==> src/rtl/vend_controller.sv <==
// Vending sequencer: product selection, keystroke-counter control, coin credit,
// and dispense/change handshakes toward the mechanism drivers.
module vend_controller #(
   parameter int PRICE0  = 3,
   parameter int PRICE1  = 5,
   parameter int PRICE2  = 8,
   parameter int PRICE3  = 12,
   parameter int TIMEOUT = 1000
) (
   input  logic       vend_clk,
   input  logic       vend_reset,
   input  logic       sel_valid,
   input  logic [1:0] sel_id,
   input  logic       confirm,
   input  logic       cancel,
   input  logic       coin_valid,
   input  logic [1:0] coin_code,
   input  logic [3:0] cnt_count,
   input  logic       cnt_overflow,
   output logic       cnt_enable,
   output logic       cnt_reset_n,
   output logic       coin_reject,
   output logic       qty_full,
   output logic       dispense_valid,
   output logic [1:0] dispense_id,
   output logic [2:0] dispense_qty,
   input  logic       dispense_ack,
   output logic       change_valid,
   output logic [9:0] change_amount,
   input  logic       change_ack,
   output logic [2:0] state
);

   typedef enum logic [2:0] {
      IDLE     = 3'd0,
      SELECT   = 3'd1,
      PAY      = 3'd2,
      DISPENSE = 3'd3,
      CHANGE   = 3'd4
   } state_t;

   localparam int TW = $clog2(TIMEOUT + 1);

   state_t         st;
   logic [1:0]     item;
   logic [2:0]     qty;
   logic [9:0]     total;
   logic [9:0]     credit;
   logic [TW-1:0]  timer;

   logic           coin_ok;
   logic [9:0]     coin_val;
   logic [10:0]    credit_sum;
   logic [9:0]     credit_next;
   logic [2:0]     qty_sel;
   logic [9:0]     unit_price;
   logic [9:0]     total_calc;
   logic           timeout_hit;

   assign state = st;

   assign coin_ok = coin_valid && (coin_code != 2'b00);

   always_comb begin
      coin_val = 10'd0;
      if (coin_valid) begin
         case (coin_code)
            2'b01:   coin_val = 10'd1;
            2'b10:   coin_val = 10'd5;
            2'b11:   coin_val = 10'd10;
            default: coin_val = 10'd0;
         endcase
      end
   end

   // Credit saturates rather than wrapping so a stuffed machine never loses money.
   assign credit_sum  = {1'b0, credit} + {1'b0, coin_val};
   assign credit_next = credit_sum[10] ? 10'd1023 : credit_sum[9:0];

   assign qty_sel = (cnt_count >= 4'd4) ? 3'd4 : cnt_count[2:0];

   always_comb begin
      unit_price = 10'(PRICE0);
      case (item)
         2'd1:    unit_price = 10'(PRICE1);
         2'd2:    unit_price = 10'(PRICE2);
         2'd3:    unit_price = 10'(PRICE3);
         default: unit_price = 10'(PRICE0);
      endcase
   end

   assign total_calc = unit_price * {7'd0, qty_sel};

   // A coin in the expiring cycle restarts the wait instead of refunding.
   assign timeout_hit = (timer == TW'(TIMEOUT - 1)) && !coin_ok;

   always_ff @(posedge vend_clk or negedge vend_reset) begin
      if (!vend_reset) begin
         st             <= IDLE;
         item           <= 2'd0;
         qty            <= 3'd0;
         total          <= 10'd0;
         credit         <= 10'd0;
         timer          <= '0;
         cnt_enable     <= 1'b0;
         cnt_reset_n    <= 1'b0;
         coin_reject    <= 1'b0;
         qty_full       <= 1'b0;
         dispense_valid <= 1'b0;
         dispense_id    <= 2'd0;
         dispense_qty   <= 3'd0;
         change_valid   <= 1'b0;
         change_amount  <= 10'd0;
      end else begin
         coin_reject <= 1'b0;
         case (st)
            IDLE: begin
               cnt_enable  <= 1'b0;
               cnt_reset_n <= 1'b1;
               qty_full    <= 1'b0;
               if (coin_ok) coin_reject <= 1'b1;
               if (sel_valid) begin
                  item        <= sel_id;
                  cnt_reset_n <= 1'b0;
                  cnt_enable  <= 1'b1;
                  st          <= SELECT;
               end
            end

            SELECT: begin
               cnt_enable  <= 1'b1;
               cnt_reset_n <= 1'b1;
               qty_full    <= cnt_overflow;
               if (coin_ok) coin_reject <= 1'b1;
               if (cancel) begin
                  cnt_enable <= 1'b0;
                  qty_full   <= 1'b0;
                  st         <= IDLE;
               end else if (sel_valid) begin
                  item        <= sel_id;
                  cnt_reset_n <= 1'b0;
               end else if (confirm && (cnt_count != 4'd0)) begin
                  qty        <= qty_sel;
                  total      <= total_calc;
                  credit     <= 10'd0;
                  timer      <= '0;
                  cnt_enable <= 1'b0;
                  st         <= PAY;
               end
            end

            PAY: begin
               credit <= credit_next;
               if (credit >= total) begin
                  dispense_valid <= 1'b1;
                  dispense_id    <= item;
                  dispense_qty   <= qty;
                  st             <= DISPENSE;
               end else if (cancel || timeout_hit) begin
                  timer <= '0;
                  if (credit_next == 10'd0) begin
                     total    <= 10'd0;
                     qty_full <= 1'b0;
                     st       <= IDLE;
                  end else begin
                     change_valid  <= 1'b1;
                     change_amount <= credit_next;
                     st            <= CHANGE;
                  end
               end else begin
                  timer <= coin_ok ? '0 : timer + 1'b1;
               end
            end

            DISPENSE: begin
               if (coin_ok) coin_reject <= 1'b1;
               if (dispense_ack) begin
                  dispense_valid <= 1'b0;
                  dispense_id    <= 2'd0;
                  dispense_qty   <= 3'd0;
                  if (credit > total) begin
                     change_valid  <= 1'b1;
                     change_amount <= credit - total;
                     st            <= CHANGE;
                  end else begin
                     credit   <= 10'd0;
                     total    <= 10'd0;
                     qty_full <= 1'b0;
                     st       <= IDLE;
                  end
               end
            end

            CHANGE: begin
               if (coin_ok) coin_reject <= 1'b1;
               if (change_ack) begin
                  change_valid  <= 1'b0;
                  change_amount <= 10'd0;
                  credit        <= 10'd0;
                  total         <= 10'd0;
                  qty_full      <= 1'b0;
                  st            <= IDLE;
               end
            end

            default: st <= IDLE;
         endcase
      end
   end

endmodule

==> config.mk <==
export PLATFORM = asap7
export DESIGN_NAME = vend_controller
export DESIGN_NICKNAME = d
export VERILOG_FILES = /design/src/rtl/vend_controller.sv
export SDC_FILE = /design/constraint.sdc
export NUM_CORES = 1
export LEC_CHECK = 0
export ABC_AREA = 1
export BUFFER_PORTS_ARGS = -buffer_cell BUFx2_ASAP7_75t_R
export CELL_PAD_IN_SITES_DETAIL_PLACEMENT = 1
export CELL_PAD_IN_SITES_GLOBAL_PLACEMENT = 2
export CORE_MARGIN = 1
export CORE_UTILIZATION = 36
export CORNER = BC
export DETAILED_ROUTE_END_ITERATION = 8
export PLACE_DENSITY_LB_ADDON = 0.2
export SYNTH_ARGS = -nofsm -noshare
export SYNTH_HDL_FRONTEND = slang
export SYNTH_SLANG_ARGS = --single-unit
==> constraint.sdc <==
# times in ps, capacitances in fF
create_clock -name vend_clk -period 385 [get_ports vend_clk]
set_input_delay 115.5 -clock vend_clk [delete_from_list [all_inputs] [get_ports vend_clk]]
set_output_delay 115.5 -clock vend_clk [all_outputs]
set_load 3 [all_outputs]
-- Word-level counts from Yosys, hierarchy flattened
Cells that the tools add are included.
- word-level logic and storage cells: 152
- register bits: 59
- output and inout bits: 24
- bits of input ports: 17
- magnitude comparators: 3
- reduce and logical (&&, ||, !) cells: 25
- equality and inequality tests: 27
- $add $sub $neg: 3
- multiply operators: 1
- bitwise operators: 2
- multiplexer cells: 76
- operators by type and width (operator ; number):
    10-bit 2-to-1 mux ; 22
    10-bit one-hot mux with 4 select lines ; 2
    3-bit 2-to-1 mux ; 13
    10-bit one-hot mux with 3 select lines ; 1
    2-bit != test (second input constant) ; 13
    4-bit one-hot mux with 3 select lines ; 2
    1-bit 2-to-1 mux ; 22
    7-bit AND reduction ; 3
    10-bit one-hot mux with 2 select lines ; 1
    3-bit one-hot mux with 5 select lines ; 1
    10-bit by 10-bit adder with 11-bit output ; 1
    10-bit by 1-bit adder with 10-bit output (second input constant) ; 1
    10-bit equality test (second input constant) ; 1
    10-bit greater-or-equal comparator ; 1
    10-bit greater-than comparator ; 1
    10-bit zero test ; 1
    10-bit by 3-bit multiplier with 10-bit output ; 1
    10-bit AND reduction ; 1
    10-bit subtractor ; 1
    3-bit != test (second input constant) ; 3
    2-bit equality test (second input constant) ; 4
    2-bit 2-to-1 mux ; 4
    2-bit one-hot mux with 2 select lines ; 2
    2-bit nonzero test ; 4
    23 further kinds ; 31

-- Depth between registers and ports, before layout
- depth in word-level cells: 10
- gate-level depth with buffers: 18
- gate-level depth less buffers: 16

-- Least setup slack after synthesis
No wires, ideal clock.
- kind: input to register
- start: in coin_code[0]
- end: reg change_amount[6]
- stages: 17
- path slack: -33.8 ps
- setup time: 14.7 ps
- path buffers: 2
- arrival time: 404.1 ps
- required time: 370.3 ps
- cells stage by stage: BUFx4f AND2x2 NOR3x1 FAx1 INVx1 AOI211x1 NOR2x2 XOR2x2 NAND2x1 NOR2x1 NAND2x1 NOR2x1 NAND2x1 OAI21x1 BUFx6f AND2x4 NOR2x2
- longest elaborated chain between the ends: 9
- elaborated cells between the ends (all ways): 20
- those cells by class: 1 x add/sub; 5 x eq/ne; 7 x mux; 7 x reduce/logical
- ends and longest elaborated chain (element ; RTL line ; source):
    from (decl) ; 17 ; input logic [1:0] coin_code,
    parallel branches: the longest is 9 deep, another holds 10-bit by 10-bit adder with 11-bit output ; n/a ;
    to (signal assigned) ; 167 ; change_amount <= credit_next;
    to (signal assigned) ; 183 ; change_amount <= credit - total;
    to (decl) ; 29 ; output logic [9:0] change_amount,
Several ways; the timed one is not identified. The select of a mux whose other input is x is not followed.
A chain may end at the register's enable or synchronous reset.

-- Worst setup path in the final report
Ends and elaborated chain as after synthesis.

==> qor.json <==
{
  "setup_path": {
    "most_prevalent_standard_cell_on_the_critical_path": "NOR2x1",
    "worstSetupStartpointType": "input port",
    "reg2reg_setup_slack_ps": 43,
    "critical_path_arrival_ps": 399,
    "cp.buffers_inverters": 4,
    "worstPathMaxFanout": 14,
    "r2r.worst_path.cells": 16,
    "element_type_at_the_critical_path_end": "register",
    "max_stage_delay_ps": 23,
    "path_depth": 18,
    "cp_top_family": "simple AND/OR/NAND/NOR gates",
    "criticalPathCategory": "in -> reg",
    "crit_slowest_cell": "AOI211x1",
    "timing.critical_path.cells": "BUFx2, AND2x2, NOR3x1, FAx1, INVx1, AOI211x1, NOR2x2, BUFx3, AOI21x1, NOR2x1, NOR2x1, NAND2x1, NOR2x1, NAND2x1, OAI21x1, BUFx6f, AND2x4, NOR2x2",
    "cp_data_required_time_ps": 420
  },
  "yosys": {
    "synth-seq-area-share_pct": 32.8,
    "synth_area_leaders": "DFFASRHQNx1, NAND2x1, OAI21x1",
    "ys_ff_latch": 55,
    "synth_top_area_share_pct": 32.8,
    "compound_gate_portion_of_the_synthesized_area_pct": 22.1,
    "synth_comb_area_leader": "simple AND/OR/NAND/NOR gates",
    "post_synth.cell_area_avg_um2": 0.123,
    "yosysWarningCount": 1,
    "synth_cells": 517,
    "count_of_different_cell_masters_after_synthesis": 38,
    "synth-adder-area-share_pct": 0.642,
    "synth_area_um2": 63.6,
    "netlist.top_cell.by_area": "DFFASRHQNx1",
    "synth_xor_xnor_area_share_pct": 4.29,
    "synth_simple_gate_area_share_pct": 30.1
  },
  "cells_and_area": {
    "post_route_utilization_pct": 43.5,
    "flow.area_growth_from_synthesis_pct": 17.2,
    "multi_input_area_um2": 36.8,
    "final_layout_size_suffix_gt1_share_pct": 25.4,
    "layout.filler_cells": 1160,
    "final_area_um2": 74.5,
    "n_antenna_cell": 0,
    "design.final.nets": 656,
    "final-seq-area_um2": 20.8
  },
  "cts": {
    "cts.root.buffer_cell": "BUFx4",
    "post_cts_gate_resize_count": 0,
    "h-tree-depth": 2,
    "cts_setup_buffers": 0,
    "cts_sinks": 55,
    "deepest_clock_path_buffer_count": 2,
    "tritoncts": "done",
    "numCtsBuffers": 5,
    "clock_latency_ps": 48,
    "holdBufCountCts": 0,
    "clkSlewWorstSetupHoldPaths_ps": 25
  },
  "sta": {
    "worst_pin_slew_ps": 207,
    "fmax_achieved_mhz": 2750,
    "fin_crit_ps": 364,
    "setup_violations": 0,
    "worst_slew_margin_rel_pct": 35.2,
    "setup_ws_ps": 21.3,
    "skew_ps": 4.95,
    "fin_tns_setup_ps": 0,
    "rsz0062_at_grt": "no",
    "finalHoldViolCount": 0,
    "maxSlewViolCount": 0,
    "final_period_util_pct": 94.5
  },
  "global_route": {
    "grt_pass1_wl_mm": 2.20,
    "grt-ovfl-total": 0,
    "global_route.usage.total_pct": 7.45,
    "grt_max_degree": 56,
    "grt_pass1_vias": 4592
  },
  "placement": {
    "detailed_place_hpwl_mm": 1.13,
    "preCtsSetupSlack_ps": -26.2,
    "placedInstanceArea_um2": 73.7,
    "port_buffers": 40,
    "place.gp.congestion": 0.560
  },
  "floorplan": {
    "core-area_um2": 171,
    "ioPinCount": 41,
    "chipWidth_um": 15.3,
    "initial_utilization_pct": 37.1,
    "fp.dieArea_um2": 234,
    "vertical_extent_of_the_die_um": 15.3,
    "fp-row-count": 48
  },
  "pwr": {
    "power_per_cell_area_nw_per_um2": 19600,
    "vdd_drop_max_mv": 5.41,
    "leakage_nw": 41.2
  },
  "route": {
    "detailroute.via_count": 4516,
    "route.detailed.vias_per_inst": 6.15,
    "routed_wirelength_normalized_by_instance_count_um": 1.86,
    "drt_wl_total_mm": 1.36,
    "drt_pre_antenna_iters": 2,
    "final_antenna_net_count": 0,
    "drt-initial-drc-count": 100,
    "drc_errors": 0
  },
  "job": {
    "drv_cap": 0
  },
  "run_status": {
    "status": "finished, final reports clean"
  },
  "hold_path": {
    "min_path_type": "reg -> reg",
    "holdPathStages": 1
  }
}
final timing paths:
path | from | to
max in group asynchronous | vend_reset | dispense_id[0]$_DFFE_PN0P_
min | cnt_enable$_DFFE_PN0P_ | cnt_enable$_DFFE_PN0P_
min in group asynchronous | vend_reset | credit[8]$_DFFE_PN0P_
max | coin_code[0] | change_amount[6]$_DFFE_PN0P_
min reg2reg | cnt_enable$_DFFE_PN0P_ | cnt_enable$_DFFE_PN0P_
max reg2reg | credit[1]$_DFFE_PN0P_ | change_amount[6]$_DFFE_PN0P_
stage by stage:
step                      instances  total power [mW]  hold WS [ps]
after CTS                       734              1.48          39.3
after detailed placement        726              1.36          38.7
after global placement          726              1.35          38.4
after floorplan                 571              1.21          36.9
final                           734              1.46          38.8
after global routing            734              1.53          40.3
routing by layer:
| layer | GRT usage, % | vias up | share of wire [%] | wire, um |
|---|---|---|---|---|
| M1 | - | 1813 | - | - |
| M2 | 15.8 | 2562 | 40 | 552 |
| M3 | 16.7 | 114 | 53 | 727 |
| M4 | 1.86 | 27 | 4.0 | 55 |
| M5 | 1.48 | 0 | 2.1 | 28 |
| M6 | 0 | 0 | 0 | 0 |
| M7 | 0 | - | 0 | 0 |
placed cells by master (no fill, tap or decap), types with 4 or more instances in the layout:
| cell | n |
|---|---|
| BUFx3 | 36 |
| NAND3x1 | 8 |
| INVx1 | 100 |
| AO21x1 | 21 |
| TIEHIx1 | 55 |
| BUFx2 | 40 |
| NOR2x1 | 45 |
| NAND2x2 | 7 |
| AO22x1 | 6 |
| OAI21x1 | 48 |
| NOR2x2 | 9 |
| AND3x1 | 25 |
| AO32x1 | 4 |
| AOI22x1 | 7 |
| AND2x2 | 24 |
| OA21x2 | 9 |
| OR2x2 | 4 |
| AOI21x1 | 21 |
| DFFASRHQNx1 | 55 |
| XOR2x2 | 14 |
| BUFx4 | 5 |
| NOR3x1 | 5 |
| OR4x1 | 6 |
| NAND2x1 | 61 |
cell families after synthesis:
group	after synthesis
compound gates	122
xor+xnor	17
fa+ha+maj	2
buf+inv	122
flops	55
other cells	1
simple gates	198
report_power, final:
group | total, mW | switching [mW] | internal [mW]
Combinational | 0.994 | 0.595 | 0.399
Sequential | 0.353 | 0.0685 | 0.285
Clock | 0.116 | 0.0787 | 0.0376
Total | 1.46 | 0.742 | 0.721
state kept, by name (all words and copies together) (netlist names):
register,flops
timer,10
qty,3
change_valid,1
total,6
credit,10
state,3
dispense_id,2
dispense_qty,3
coin_reject,1
qty_full,1
dispense_valid,1
cnt_enable,1
cnt_reset_n,1
item,2
change_amount,10
synth_stat cells, drive strengths merged:
cell and n:
OA211 1, NOR3 5, FA 2, AOI221 1
AND2 25, OR2 4, AND3 25, AO32 4
BUF 18, XOR2 14, AND5 1, XNOR2 3
AOI22 7, OAI22 1, AOI21 21, AO21 21
NAND3 9, NAND2 68, AO22 6, OR4 6
AND4 1, DFFASRHQN 55, OAI21 48, OA21 9
TIEHI 1, INV 104, NOR2 54, AOI211 3
final cells by class:
cell class	instances	share of cell area, %
tie cells	55	3.23
flip-flops and latches	55	28.0
multi-input cells	339	49.4
clock inverters	3	0.372
inverters	104	6.28
well taps	96	3.76
clock buffers	5	0.685
repair buffers	77	8.33
No activity file was read; power rests on OpenSTA's default activity.
